<file path="config.mk">
export PLATFORM = ihp-sg13g2
export DESIGN_NAME = counter_arbiter_flat
export DESIGN_NICKNAME = d
export VERILOG_FILES = /design/src/rtl/counter_arb_pkg.sv /design/src/rtl/counter_arbiter_if.sv /design/src/rtl/rr_arbiter.sv /design/src/rtl/counter_arbiter.sv /design/src/flat_wrapper.sv
export SDC_FILE = /design/constraint.sdc
export NUM_CORES = 1
export LEC_CHECK = 0
export ABC_AREA = 0
export BUFFER_PORTS_ARGS = -buffer_cell sg13g2_buf_1
export CORE_MARGIN = 20
export CORE_UTILIZATION = 51
export CTS_CLUSTER_SIZE = 6
export DETAILED_ROUTE_END_ITERATION = 8
export PLACE_DENSITY = 0.86
export REMOVE_ABC_BUFFERS = 1
export SLEW_MARGIN = 20
export SYNTH_ARGS = -nofsm -noshare
export SYNTH_HDL_FRONTEND = slang
export SYNTH_SLANG_ARGS = --single-unit
</file>
<file path="constraint.sdc">
create_clock -name clk -period 2.57 [get_ports clk]
set_input_delay 0.6425 -clock clk [delete_from_list [all_inputs] [get_ports clk]]
set_output_delay 0.6425 -clock clk [all_outputs]
set_load 0.01 [all_outputs]
</file>
<file path="src/rtl/counter_arb_pkg.sv">
// rtl/counter_arb_pkg.sv - shared types and defaults for the counter arbiter
// Purpose: opcode and FSM state enums, default sizes, index-width helper.
// Ports: none (package).
package counter_arb_pkg;

  localparam int DEF_W    = 8;
  localparam int DEF_NREQ = 4;

  typedef enum logic {
    OP_LOAD = 1'b0,
    OP_INC  = 1'b1
  } op_e;

  typedef enum logic [1:0] {
    IDLE   = 2'd0,
    ISSUE  = 2'd1,
    SETTLE = 2'd2
  } state_e;

  // Width of a requester index; never below one bit.
  function automatic int idx_w(input int n);
    return (n <= 2) ? 1 : $clog2(n);
  endfunction

endpackage

</file>
<file path="src/rtl/counter_arbiter_if.sv">
// rtl/counter_arbiter_if.sv - requester command/response bus
// Purpose: bundles the per-requester command handshake and the response pulses.
// Ports (modport master = requester side, slave = arbiter side):
//   req_valid/req_op/req_data  command from requesters (slice i = [i*W +: W])
//   req_ready                  one-hot accept pulse
//   rsp_valid/rsp_q            one-hot completion pulse and counter value
interface counter_arbiter_if
  import counter_arb_pkg::*;
#(
  parameter int NREQ = DEF_NREQ,
  parameter int W    = DEF_W
);

  logic [NREQ-1:0]   req_valid;
  logic [NREQ-1:0]   req_op;
  logic [NREQ*W-1:0] req_data;
  logic [NREQ-1:0]   req_ready;
  logic [NREQ-1:0]   rsp_valid;
  logic [W-1:0]      rsp_q;

  modport master (
    output req_valid, req_op, req_data,
    input  req_ready, rsp_valid, rsp_q
  );

  modport slave (
    input  req_valid, req_op, req_data,
    output req_ready, rsp_valid, rsp_q
  );

endinterface

</file>
<file path="src/rtl/rr_arbiter.sv">
// rtl/rr_arbiter.sv - combinational round-robin picker
// Purpose: first set request at or after ptr, wrapping past NREQ-1.
// Ports:
//   req        request vector
//   ptr        highest-priority index this round
//   gnt        one-hot grant (zero when nothing requests)
//   idx        binary index of the grant
//   any_valid  at least one request set
module rr_arbiter
  import counter_arb_pkg::*;
#(
  parameter int NREQ = DEF_NREQ,
  parameter int IW   = idx_w(NREQ)
) (
  input  logic [NREQ-1:0] req,
  input  logic [IW-1:0]   ptr,
  output logic [NREQ-1:0] gnt,
  output logic [IW-1:0]   idx,
  output logic            any_valid
);

  logic [2*NREQ-1:0] dbl;
  logic [NREQ-1:0]   rot;
  logic              found;
  int                s;

  always_comb begin
    // Doubling the vector makes the wrap a plain shift: rot[k] = req[(ptr+k) mod NREQ].
    dbl   = {req, req};
    rot   = NREQ'(dbl >> ptr);
    found = 1'b0;
    idx   = '0;
    s     = 0;
    for (int k = 0; k < NREQ; k++) begin
      if (!found && rot[k]) begin
        found = 1'b1;
        s     = int'(ptr) + k;
        if (s >= NREQ) s = s - NREQ;
        idx   = IW'(s);
      end
    end
    gnt       = found ? (NREQ'(1) << idx) : '0;
    any_valid = |req;
  end

endmodule

</file>
<file path="src/rtl/counter_arbiter.sv">
// rtl/counter_arbiter.sv - round-robin scheduler for one shared load/inc counter
// Purpose: accepts one LOAD or INC-N command at a time, drives the counter
//          controls from registers, and returns the post-operation value.
// Ports:
//   clk, rst                 clock, asynchronous active-low reset
//   bus (slave)              requester commands and responses
//   busy                     high whenever not idle
//   cntr_data_in/ld/inc      counter controls (registered, mutually exclusive ld/inc)
//   cntr_q                   counter value
module counter_arbiter
  import counter_arb_pkg::*;
#(
  parameter int NREQ = DEF_NREQ,
  parameter int W    = DEF_W
) (
  input  logic               clk,
  input  logic               rst,
  counter_arbiter_if.slave   bus,
  output logic               busy,
  output logic [W-1:0]       cntr_data_in,
  output logic               cntr_ld,
  output logic               cntr_inc,
  input  logic [W-1:0]       cntr_q
);

  localparam int IW = idx_w(NREQ);

  state_e          state_q, state_d;
  op_e             op_q, op_d;
  logic [IW-1:0]   ptr_q, ptr_d;
  logic [NREQ-1:0] gnt_q, gnt_d;
  logic [W-1:0]    rem_q, rem_d;
  logic [W-1:0]    din_q, din_d;
  logic            ld_q, ld_d;
  logic            inc_q, inc_d;
  logic            busy_q, busy_d;
  logic [NREQ-1:0] rsp_valid_q, rsp_valid_d;

  logic [NREQ-1:0] arb_gnt;
  logic [IW-1:0]   arb_idx;
  logic            arb_any;
  logic [W-1:0]    arb_opnd;
  op_e             arb_op;

  rr_arbiter #(.NREQ(NREQ), .IW(IW)) u_rr (
    .req       (bus.req_valid),
    .ptr       (ptr_q),
    .gnt       (arb_gnt),
    .idx       (arb_idx),
    .any_valid (arb_any)
  );

  assign arb_opnd = bus.req_data[int'(arb_idx)*W +: W];
  assign arb_op   = op_e'(bus.req_op[arb_idx]);

  // Next-state and next-output decode. Control outputs are computed one cycle
  // ahead so the registered values line up with the state they belong to.
  always_comb begin
    state_d     = state_q;
    op_d        = op_q;
    ptr_d       = ptr_q;
    gnt_d       = gnt_q;
    rem_d       = rem_q;
    din_d       = din_q;
    ld_d        = 1'b0;
    inc_d       = 1'b0;
    rsp_valid_d = '0;
    case (state_q)
      IDLE: begin
        if (arb_any) begin
          gnt_d = arb_gnt;
          op_d  = arb_op;
          ptr_d = (arb_idx == IW'(NREQ - 1)) ? '0 : arb_idx + IW'(1);
          if (arb_op == OP_LOAD) begin
            din_d   = arb_opnd;
            ld_d    = 1'b1;
            state_d = ISSUE;
          end else if (arb_opnd != '0) begin
            rem_d   = arb_opnd;
            inc_d   = 1'b1;
            state_d = ISSUE;
          end else begin
            // INC 0: nothing to issue, respond next cycle.
            state_d     = SETTLE;
            rsp_valid_d = arb_gnt;
          end
        end
      end
      ISSUE: begin
        if (op_q == OP_LOAD) begin
          state_d     = SETTLE;
          rsp_valid_d = gnt_q;
        end else begin
          rem_d = rem_q - W'(1);
          if (rem_q == W'(1)) begin
            state_d     = SETTLE;
            rsp_valid_d = gnt_q;
          end else begin
            inc_d = 1'b1;
          end
        end
      end
      SETTLE: state_d = IDLE;
      default: state_d = IDLE;
    endcase
    busy_d = (state_d != IDLE);
  end

  always_ff @(posedge clk or negedge rst) begin
    if (!rst) begin
      state_q     <= IDLE;
      op_q        <= OP_LOAD;
      ptr_q       <= '0;
      gnt_q       <= '0;
      rem_q       <= '0;
      din_q       <= '0;
      ld_q        <= 1'b0;
      inc_q       <= 1'b0;
      busy_q      <= 1'b0;
      rsp_valid_q <= '0;
    end else begin
      state_q     <= state_d;
      op_q        <= op_d;
      ptr_q       <= ptr_d;
      gnt_q       <= gnt_d;
      rem_q       <= rem_d;
      din_q       <= din_d;
      ld_q        <= ld_d;
      inc_q       <= inc_d;
      busy_q      <= busy_d;
      rsp_valid_q <= rsp_valid_d;
    end
  end

  // Accept pulse is the only combinational output; reset masks it because the
  // async reset forces IDLE while requests may still be held.
  assign bus.req_ready = (rst && state_q == IDLE) ? arb_gnt : '0;
  assign bus.rsp_valid = rsp_valid_q;
  // The counter updates on the edge that enters SETTLE, so its current value
  // is the post-operation result.
  assign bus.rsp_q     = (|rsp_valid_q) ? cntr_q : '0;
  assign busy          = busy_q;
  assign cntr_ld       = ld_q;
  assign cntr_inc      = inc_q;
  assign cntr_data_in  = din_q;

endmodule

</file>
<file path="src/flat_wrapper.sv">
// flat-port wrapper written by rule: the top's interface ports become plain ports
module counter_arbiter_flat import counter_arb_pkg::*;
#(
  parameter int NREQ = DEF_NREQ,
  parameter int W    = DEF_W
)
  (clk, rst, busy, cntr_data_in, cntr_ld, cntr_inc, cntr_q, bus_req_valid, bus_req_op, bus_req_data, bus_req_ready, bus_rsp_valid, bus_rsp_q);
  counter_arbiter_if #(.NREQ(NREQ), .W(W)) bus_i ();
  input  logic clk;
  input  logic rst;
  output logic busy;
  output logic [W-1:0] cntr_data_in;
  output logic cntr_ld;
  output logic cntr_inc;
  input  logic [W-1:0] cntr_q;
  input wire logic [$bits(bus_i.req_valid)-1:0] bus_req_valid;
  input wire logic [$bits(bus_i.req_op)-1:0] bus_req_op;
  input wire logic [$bits(bus_i.req_data)-1:0] bus_req_data;
  output wire logic [$bits(bus_i.req_ready)-1:0] bus_req_ready;
  output wire logic [$bits(bus_i.rsp_valid)-1:0] bus_rsp_valid;
  output wire logic [$bits(bus_i.rsp_q)-1:0] bus_rsp_q;
  assign bus_i.req_valid = bus_req_valid;
  assign bus_i.req_op = bus_req_op;
  assign bus_i.req_data = bus_req_data;
  assign bus_req_ready = bus_i.req_ready;
  assign bus_rsp_valid = bus_i.rsp_valid;
  assign bus_rsp_q = bus_i.rsp_q;
  counter_arbiter #(.NREQ(NREQ), .W(W)) u_core (.clk(clk), .rst(rst), .bus(bus_i), .busy(busy), .cntr_data_in(cntr_data_in), .cntr_ld(cntr_ld), .cntr_inc(cntr_inc), .cntr_q(cntr_q));
endmodule
</file>
* Word level (Yosys, flattened, before mapping) *
Cells that the tools add are included.

storage, ports and cells
  bits in registers = 32
  input port bits = 50
  output and inout port bits = 27
  word-level logic and storage cells = 95

operators by class
  add/subtract/negate cells = 9
  $lt $le $gt $ge = 5
  equal/unequal tests = 7
  shift-type cells = 3
  muxes and demuxes = 44
  bitwise gates (word level) = 1
  reduce and logical (&&, ||, !) cells = 16

operators by type and width
  kind                   number
  $mux W8                5
  $shiftx A32 B6 Y8      1
  $mux W2                14
  $mux W4                7
  $pmux W8 S2            1
  $mux W1                13
  $ge A3 B3 Y1 const B   3
  $eq A8 B1 Y1 const B   1
  $ne A2 B1 Y1 const B   4
  $pmux W4 S2            1
  $reduce_bool A8 Y1     1
  $reduce_or A4 Y1       2
  $shr A8 B2 Y4          1
  $sub A2 B1 Y2 const B  4
  $sub A8 B1 Y8 const B  1
  $add A2 B2 Y3 const B  2
  $reduce_and A5 Y1      1
  $logic_and A1 B1 Y1    4
  $pmux W2 S2            1
  $reduce_bool A2 Y1     2
  $shl A1 B2 Y4 const A  1
  $add A2 B1 Y3 const B  1
  $ge A2 B3 Y1 const B   1
  $logic_not A1 Y1       3
  other kinds (10)       10

* Logic depth before layout (Yosys ltp) *
Gate-level depths: netlist of the first run.

  depth in word-level cells = 18
  depth in mapped cells = 10
  gate-level depth less buffers = 7

* Cells and area by module *
A second synthesis of the first run with hierarchy kept.

second synthesis, totals
  cells, all modules = 216
  area, all modules = 3761.2 µm²

by module, submodules not included
  module           times used  cells an instance  area each (µm²)  sequential area each (µm²)
  counter_arbiter  1           184                3387.4           1567.6
  rr_arbiter       1           32                 373.8            0.0

* Least setup slack after synthesis of the first run *
Ideal clock, no wire load.

  path type = in2out
  start point = input bus_req_valid[0]
  end point = output bus_req_ready[0]
  arrival time = 1.351 ns
  data required time = 1.928 ns
  slack = 0.577 ns
  stages on the path = 7
  path buffers = 2
  path through = nand2b_1 > and2_1 > a22oi_1 > buf_4 > buf_4 > nand2b_1 > nor2_1

between the ends
  word-level cells in the longest chain between the ends = 14
  elaborated cells between the ends (all ways) = 18
  those cells by class = shift: 2; mux: 10; reduce/logical: 6

ends and longest elaborated chain
  element              line                    source
  start, declared      flat_wrapper.sv:16      input wire logic [$bits(bus_i.req_valid)-1:0] bus_req_valid;
  $shr A8 B2 Y4 *      rr_arbiter.sv:30        rot = NREQ'(dbl >> ptr);
  $mux W1              rr_arbiter.sv:35        if (!found && rot[k]) begin
  $logic_not A1 Y1     rr_arbiter.sv:35
  $logic_and A1 B1 Y1  rr_arbiter.sv:35
  $mux W1              rr_arbiter.sv:35
  $logic_not A1 Y1     rr_arbiter.sv:35
  $logic_and A1 B1 Y1  rr_arbiter.sv:35
  $mux W1              rr_arbiter.sv:35
  $logic_not A1 Y1     rr_arbiter.sv:35
  $logic_and A1 B1 Y1  rr_arbiter.sv:35
  $mux W2              rr_arbiter.sv:35
  $shl A1 B2 Y4        rr_arbiter.sv:42        gnt = found ? (NREQ'(1) << idx) : '0;
  $mux W4 *            rr_arbiter.sv:42
  $mux W4 *            counter_arbiter.sv:137  assign bus.req_ready = (rst && state_q == IDLE) ? arb_gnt : '0;
  end, declared        flat_wrapper.sv:19      output wire logic [$bits(bus_i.req_ready)-1:0] bus_req_ready;

Every way passes the cells marked *; elsewhere a longest branch is shown, timed or not.

* Worst setup path in the final report of the first run *
Ends and elaborated chain as after synthesis.

==> out/results.ini, run 1 <==
[run_status]
status=completed

[timing]
setup_violations=0
tns_ps=0
finClkSkew_ps=6.09
slew_headroom_pct=76.8
rsz0062_at_grt=false
hold_viol=0
drv_fanout=0
fin_crit_ps=2250
hold_slack_ps=289
max_freq_mhz=445
slew_violations=0
worst_pin_slew_ps=583
fin_crit_sh_pct=87.5

[clock_tree]
tritoncts=built
postCtsSetupBuffers=0
cts-root-buf=buf_4
htreeDepth=3
cts_sinks=32
ctsHoldBuffers=0
cts_resized=0
clk_latency_ps=220
cts-buffers-inserted=9
clk_pin_slew_ps=30
cts.path.max_buffers=2

[global_routing]
grtUsageTotal_pct=6.98
grt_pass1_vias=1801
antenna_found_initial=0
gr-total-overflow=0
grt_max_degree=9
grt_pass1_wl_um=11800

[worst_setup_path]
required_ps=1930
timing.rr.start=u_core.ptr_q[0]
crit_fanout=8
crit_chain=buf_1 > a21oi_2 > o21ai_1 > a22oi_1 > buf_1 > nand2b_1 > nor2_1 > buf_1
criticalPathCategory=input pin to output pin
end_kind=output pin
cpPeakStageDelay_ps=190
cp_common_cell=buf_1
r2r_slack_ps=690
critPathSlowestCell=nand2b_1
reg2reg_depth=8
timing.rr.end=u_core.rem_q[2]
arrival_ps=1600
start_kind=input pin

[routing]
viasPerCell=6.18
wl_um=7670
drc=0
drt_iter0_markers=97
firstDrtPassIters=4
drtAntennaViolNets=0
wl_per_cell_um=26.5
dr_total_vias=1786

[final_layout]
seqCellArea_um2=1570
num_antenna_cells=0
fin_nets=341
drive_gt1_share_pct=5.54
fin_cells=289
multiInputGateArea_um2=1800
fillCellCount=342
syn_to_final_growth_pct=18.3

[pwr]
ir_drop_mv=6.28
p_per_area_nw_per_um2=534
leakagePower_nw=172
power.total_w=0.00223

[synth]
synth_most_common_cell=dfrbpq_1
muxShareOfSynthArea_pct=15.3
syn_area_per_cell_um2=17.6
synth_comb_area_leader=simple AND/OR/NAND/NOR gates
synth_xor_area_share_pct=0
netlist_top_cells_area=dfrbpq_1 44%, mux4_1 9.7%, mux2_1 5.6%, o21ai_1 5.4%, and2_1 4.4%
yosysSeqAreaShare_pct=44.3
ys_ff_latch=32
yosys.area.top_type_share_pct=44.3
synthDistinctLibCells=29
yosys_warnings=1
yosys.area_share.simple_pct=22.2
yosysTopAreaCell=dfrbpq_1
netlist_instances=201
synth_area_um2=3540
synth_compound_gate_area_share_pct=13.4
yosys_most_used_dff=dfrbpq_1
synthTopCellsByCount=32 x dfrbpq_1, 21 x o21ai_1, 18 x nand2_1

[floorplan]
dieHeight_um=123
coreArea_um2=6590
die_w_um=123
die-area_um2=15200
tap_cells=0
initial_core_util_pct=53.6
io_pins=77
num_rows=21

[placed_design]
gp_congestion=0.634
port_buffers=76
dp_cells=280
dp.final_hpwl_um=6370

[worst_hold_path]
whs_path_depth=2
hold_path_class=register to register
hold_start=u_core.gnt_q[0]
worstHoldEndpoint=u_core.gnt_q[0]

[run]
cap_violations=0

==> stage by stage <==
| step | setup WS, ps | cell area [um^2] | utilization [%] |
|---|---|---|---|
| 4_1_cts | 307 | 4180 | 63.5 |
| 2_1_floorplan | 58.8 | 3400 | - |
| 3_3_place_gp | 271 | 4050 | 61.5 |
| 6_report | 323 | 4180 | 63.5 |
| 3_5_place_dp | 179 | 4050 | 61.5 |
| 5_1_grt | 225 | 4180 | 63.5 |
==> logic make-up after synthesis <==
group | after synthesis
simple gates | 87
buf+inv | 16
flops | 32
mux | 20
compound gates | 46
==> power by group <==
| group | total, W | switching [W] | internal [W] |
|---|---|---|---|
| Combinational | 0.000918 | 0.000484 | 0.000434 |
| Sequential | 0.00108 | 0.0000935 | 0.000985 |
| Clock | 0.000238 | 0.000110 | 0.000128 |
==> final cells by class <==
cell class	count	share of cell area, %
Inverter	5	0.694
Timing Repair Buffer	90	15.7
Clock buffer	9	3.12
Sequential cell	32	37.5
Multi-Input combinational cell	153	43.1
==> how the worst max path moves through the flow <==
| stage | start | to | slack, ps | cells past startpoint |
|---|---|---|---|---|
| CTS | bus_req_valid[0] | bus_req_ready[0] | 310 | 8 |
| finish | bus_req_valid[0] | bus_req_ready[0] | 320 | 8 |
| global placement | bus_req_valid[0] | u_core.rem_q[5] | 270 | 9 |
| global route | bus_req_valid[0] | bus_req_ready[0] | 230 | 8 |
| floorplan | bus_req_valid[0] | u_core.bus.rsp_valid[2] | 60 | 7 |
| detailed placement | bus_req_valid[0] | u_core.rem_q[4] | 180 | 9 |
==> sequential cells by signal, indices dropped and copies added (netlist names) <==
signal	cells
u_core.bus.rsp_valid	4
u_core.busy	1
u_core.cntr_data_in	8
u_core.cntr_inc	1
u_core.cntr_ld	1
u_core.gnt_q	4
u_core.op_q	1
u_core.ptr_q	2
u_core.rem_q	8
u_core.state_q	2
==> worst max-delay path: cells and delay by family <==
kind,cells,cell delay [ps]
simple gates,2,280
buf+inv,3,380
compound gates,3,300
==> layout by cell type (no fill, tap or decap), drive strengths merged, types with 4 or more instances in the layout <==
master and instances:
buf 99, dfrbpq 32, o21ai 21, nand2 19
and2 17, nor2b 13, a21oi 13, nand3 11
mux2 11, nor2 10, mux4 9, a221oi 6
nand2b 5, inv 5, nor3 4, nor4 4
==> layer usage <==
| layer | vias to the layer above | GRT usage [%] | wire length (um) |
|---|---|---|---|
| Metal2 | 816 | 17.7 | 4090 |
| Metal4 | 2 | 0 | 111 |
| Metal5 | - | 0 | 4 |
| Metal1 | 938 | - | - |
| Metal3 | 30 | 11.0 | 3460 |
Note: power is estimated with default switching activity, not from simulation.
==> run 2: changes to the inputs <==
CORE_UTILIZATION = 40   (was 51)
PLACE_DENSITY = 0.71   (was 0.86)
==> out/results.ini, run 2 (synthesized netlist as in run 1, its figures left out) <==
[clock_tree]
cts-root-buf=buf_4  ; unchanged
postCtsSetupBuffers=0  ; unchanged
cts_resized=0  ; unchanged
clk_pin_slew_ps=40  ; was 30 ps
htreeDepth=3  ; unchanged
cts-buffers-inserted=9  ; unchanged
ctsHoldBuffers=0  ; unchanged
cts.path.max_buffers=2  ; unchanged
clk_latency_ps=220  ; about the same
cts_sinks=32  ; unchanged
tritoncts=built  ; unchanged

[routing]
drc=0  ; unchanged
wl_metal4_um=124  ; was 111 um
routed-wl-metal3_um=3660  ; was 3460 um
firstDrtPassIters=4  ; unchanged
wl_per_cell_um=26.9  ; was 26.5 um
wl_um=7800  ; was 7670 um
wl_metal2_um=4010  ; was 4090 um
drtAntennaViolNets=0  ; unchanged
drt_iter0_markers=69  ; was 97
viasPerCell=6.13  ; was 6.18
dr_total_vias=1779  ; was 1,786

[final_layout]
fin_area_um2=4190  ; was 4180 um^2
final_common_cell=buf_1  ; unchanged
final_cell_mix=90 x buf_1, 32 x dfrbpq_1, 21 x o21ai_1  ; was 89 x buf_1, 32 x dfrbpq_1, 21 x o21ai_1
fin_cells=290  ; was 289
num_antenna_cells=0  ; unchanged
drive_gt1_share_pct=5.52  ; was 5.54%
fillCellCount=520  ; was 342
fin_nets=342  ; was 341
syn_to_final_growth_pct=18.5  ; was 18.3%

[worst_setup_path]
required_ps=1930  ; about the same
start_kind=input pin  ; unchanged
end_kind=output pin  ; unchanged
arrival_ps=1620  ; was 1600 ps
cp_common_cell=buf_1  ; unchanged
crit_fanout=7  ; was 8
critPathSlowestCell=buf_1  ; was nand2b_1
crit_chain=buf_1 > nand2b_1 > and2_1 > a22oi_1 > buf_1 > buf_1 > nand2b_1 > nor2_1 > buf_1  ; was buf_1 > a21oi_2 > o21ai_1 > a22oi_1 > buf_1 > nand2b_1 > nor2_1 > buf_1
criticalPathCategory=input pin to output pin  ; unchanged
cpPeakStageDelay_ps=160  ; was 190 ps
crit_buf_inv=4  ; was 3
critical_path.top_delay_family=buffers and inverters  ; unchanged

[timing]
tns_ps=0  ; unchanged
slew_violations=0  ; unchanged
rsz0062_at_grt=false  ; unchanged
finClkSkew_ps=6.60  ; was 6.09 ps
fin_crit_sh_pct=88.0  ; was 87.5%
setup_violations=0  ; unchanged
worst_pin_slew_ps=606  ; was 583 ps
hold_viol=0  ; unchanged
slew_headroom_pct=75.8  ; was 76.8%
drv_fanout=0  ; unchanged
fin_crit_ps=2260  ; was 2250 ps
max_freq_mhz=442  ; was 445 MHz

[pwr]
power.total_w=0.00224  ; was 0.00223 W
leakagePower_nw=283  ; was 172 nW
p_per_area_nw_per_um2=533  ; was 534 nW/um^2
ir_drop_mv=7.41  ; was 6.28 mV

[floorplan]
tap_cells=0  ; unchanged
coreArea_um2=8490  ; was 6590 um^2
num_rows=24  ; was 21
die-area_um2=18000  ; was 15,200 um^2
initial_core_util_pct=41.6  ; was 53.6%
io_pins=77  ; unchanged
die_w_um=134  ; was 123 um
dieHeight_um=134  ; was 123 um

[placed_design]
gp_congestion=0.573  ; was 0.634
place_area_um2=4060  ; was 4050 um^2
dp_cells=281  ; was 280
dp.final_hpwl_um=6500  ; was 6370 um
port_buffers=76  ; unchanged

[global_routing]
antenna_found_initial=0  ; unchanged
grt_pass1_wl_um=11900  ; was 11,800 um
gr-total-overflow=0  ; unchanged
grtUsageTotal_pct=6.08  ; was 6.98%
grt_pass1_vias=1804  ; was 1,801
grt_max_degree=9  ; unchanged

[run]
cap_violations=0  ; unchanged

[worst_hold_path]
hold_path_class=register to register  ; unchanged

[run_status]
status=completed  ; unchanged

==> run 2: power breakdown <==
group          total [W]  internal (W)  switching, W
Combinational   0.000913      0.000436      0.000477
Clock           0.000243      0.000128      0.000115
Sequential       0.00108      0.000985     0.0000943
Total            0.00224       0.00155      0.000686
==> run 2: tightest hold or removal path, cell delays in order (launching register included) <==
cell      delay, ps
dfrbpq_1        180
nand2_1          30
o21ai_1          40
==> run 2: final timing paths <==
check	start	to	slack (ps)	cells past startpoint
max	bus_req_valid[0]	bus_req_ready[0]	310	9
min	u_core.gnt_q[0]	u_core.gnt_q[0]	280	2
max reg2reg	u_core.ptr_q[0]	u_core.bus.rsp_valid[3]	760	8
min reg2reg	u_core.gnt_q[0]	u_core.gnt_q[0]	280	2
max in group asynchronous	rst	u_core.bus.rsp_valid[0]	1140	4
min in group asynchronous	rst	u_core.gnt_q[0]	690	1
==> run 2: area by class of cell <==
| class | count | area [um^2] | share of cell area, % |
|---|---|---|---|
| clock buffers | 9 | 131 | 3.12 |
| repair buffers | 91 | 662 | 15.8 |
| inverters | 5 | 29.0 | 0.693 |
| multi-input cells | 153 | 1800 | 43.0 |
| flip-flops and latches | 32 | 1570 | 37.4 |
==> run 2: stage by stage <==
| stage | worst slack (ps) | hold slack (ps) | utilization, % |
|---|---|---|---|
| 6_report | 308 | 284 | 49.4 |
| 4_1_cts | 313 | 288 | 49.4 |
| 3_3_place_gp | 258 | 272 | 47.8 |
| 2_1_floorplan | 58.8 | 262 | - |
| 5_1_grt | 221 | 301 | 49.4 |
| 3_5_place_dp | 222 | 277 | 47.8 |
==> run 2: metal layers <==
metal   vias to the layer above  GRT usage, %  share of wire [%]
Metal1                      938             -                  -
Metal2                      815          15.2                 51
Metal3                       26          9.77                 47
Metal4                        0             0                1.6
Metal5                        -             0                  0
==> run 3: changes to the inputs <==
CORE_UTILIZATION = 28   (was 40)
PLACE_DENSITY = 0.54   (was 0.71)
SLEW_MARGIN = unset   (was 20)
==> out/results.ini, run 3 (synthesized netlist as in run 1, its figures left out) <==
[run_status]
status=completed  ; unchanged

[clock_tree]
cts_sinks=32  ; unchanged
postCtsSetupBuffers=0  ; unchanged
tritoncts=built  ; unchanged
clk_latency_ps=220  ; about the same
cts.path.max_buffers=2  ; unchanged
cts-buffers-inserted=9  ; unchanged
cts_resized=0  ; unchanged
ctsHoldBuffers=0  ; unchanged
cts-root-buf=buf_4  ; unchanged
htreeDepth=3  ; unchanged
clk_pin_slew_ps=40  ; about the same

[global_routing]
grt_max_degree=9  ; unchanged
gr-total-overflow=0  ; unchanged
antenna_found_initial=0  ; unchanged
grt_pass1_wl_um=12200  ; was 11,900 um
grt_pass1_vias=1832  ; was 1,804
grtUsageTotal_pct=4.70  ; was 6.08%

[worst_setup_path]
required_ps=1930  ; about the same
reg2reg_depth=8  ; unchanged
crit_fanout=8  ; was 7
start_kind=input pin  ; unchanged
crit_chain=buf_1 > a21oi_2 > o21ai_1 > a22oi_1 > buf_1 > nand2b_1 > nor2_1 > buf_1  ; was buf_1 > nand2b_1 > and2_1 > a22oi_1 > buf_1 > buf_1 > nand2b_1 > nor2_1 > buf_1
cpPeakStageDelay_ps=230  ; was 160 ps
timing.rr.start=u_core.ptr_q[0]  ; unchanged
timing.rr.end=u_core.rem_q[2]  ; was u_core.bus.rsp_valid[3]
critPathSlowestCell=buf_1  ; unchanged
criticalPathCategory=input pin to output pin  ; unchanged
arrival_ps=1610  ; was 1620 ps
cp_common_cell=buf_1  ; unchanged
end_kind=output pin  ; unchanged
r2r_slack_ps=700  ; was 760 ps

[timing]
setup_violations=0  ; unchanged
finClkSkew_ps=6.42  ; was 6.60 ps
worst_pin_slew_ps=603  ; was 606 ps
hold_viol=0  ; unchanged
tns_ps=0  ; unchanged
fin_crit_sh_pct=87.6  ; was 88.0%
slew_headroom_pct=76.0  ; was 75.8%
rsz0062_at_grt=false  ; unchanged
slew_violations=0  ; unchanged
fin_crit_ps=2250  ; was 2260 ps
max_freq_mhz=444  ; was 442 MHz
drv_fanout=0  ; unchanged

[pwr]
ir_drop_mv=4.65  ; was 7.41 mV
p_per_area_nw_per_um2=532  ; was 533 nW/um^2
power.total_w=0.00223  ; was 0.00224 W
leakagePower_nw=518  ; was 283 nW

[worst_hold_path]
whs_path_depth=2  ; unchanged
hold_start=u_core.gnt_q[0]  ; unchanged
hold_path_class=register to register  ; unchanged
worstHoldEndpoint=u_core.gnt_q[0]  ; unchanged

[placed_design]
dp.final_hpwl_um=6700  ; was 6500 um
gp_congestion=0.603  ; was 0.573
dp_cells=281  ; unchanged
port_buffers=76  ; unchanged

[routing]
viasPerCell=6.00  ; was 6.13
wl_per_cell_um=27.6  ; was 26.9 um
drt_iter0_markers=60  ; was 69
drtAntennaViolNets=0  ; unchanged
dr_total_vias=1739  ; was 1,779
drc=0  ; unchanged
wl_um=8010  ; was 7800 um
firstDrtPassIters=4  ; unchanged

[final_layout]
drive_gt1_share_pct=5.52  ; unchanged
multiInputGateArea_um2=1800  ; unchanged
fin_cells=290  ; unchanged
final_cell_mix=90 x buf_1, 32 x dfrbpq_1, 21 x o21ai_1  ; unchanged
num_antenna_cells=0  ; unchanged
seqCellArea_um2=1570  ; unchanged
fin_nets=342  ; unchanged
fillCellCount=821  ; was 520
final_common_cell=buf_1  ; unchanged
syn_to_final_growth_pct=18.5  ; unchanged

[floorplan]
num_rows=29  ; was 24
dieHeight_um=152  ; was 134 um
tap_cells=0  ; unchanged
initial_core_util_pct=28.8  ; was 41.6%
die-area_um2=23200  ; was 18,000 um^2
coreArea_um2=12300  ; was 8490 um^2
die_w_um=152  ; was 134 um
io_pins=77  ; unchanged

[run]
cap_violations=0  ; unchanged

run 3: cell counts in the layout (fill, tap and decap cells not counted):
Identical to the previous run, type by type.
run 3: area by class of cell:
type | count | share of cell area (%)
multi-input cells | 153 | 43.0
flip-flops and latches | 32 | 37.4
repair buffers | 91 | 15.8
clock buffers | 9 | 3.12
inverters | 5 | 0.693
run 3: through the flow:
step                area [um^2]  setup WS [ps]  hold WS [ps]  utilization, %
finish                     4190            318           287            34.2
floorplan                  3400           58.8           262               -
global placement           4060            230           272            33.1
CTS                        4190            304           288            34.2
detailed placement         4060            171           276            33.1
global route               4190            212           304            34.2
run 3: worst max-delay path: cells and delay by family:
family          cells  cell delay (ps)
compound gates      3              320
simple gates        2              230
buf+inv             3              420
run 3: routing by layer:
layer   wire, um  track usage [%]  vias to the layer above
Metal1         -                -                      937
Metal2      4190             11.3                      786
Metal3      3770             7.86                       16
Metal4        54                0                        0
Metal5         0                0                        -
run 3: how the worst max path moves through the flow:
stage                                start                      end  slack [ps]  cells after the start
after floorplan           bus_req_valid[0]  u_core.bus.rsp_valid[2]          60                      7
after global placement    bus_req_valid[0]  u_core.bus.rsp_valid[3]         230                      9
after detailed placement  bus_req_valid[0]          u_core.rem_q[2]         170                      9
after CTS                 bus_req_valid[0]         bus_req_ready[0]         300                      8
after global routing      bus_req_valid[0]         bus_req_ready[3]         210                      8
final                     bus_req_valid[0]         bus_req_ready[3]         320                      8
run 3: where the power goes:
| part | switching, W | total (W) | internal [W] |
|---|---|---|---|
| combinational | 0.000476 | 0.000913 | 0.000437 |
| clock | 0.000113 | 0.000241 | 0.000128 |
| sequential | 0.0000924 | 0.00108 | 0.000985 |
| total | 0.000682 | 0.00223 | 0.00155 |
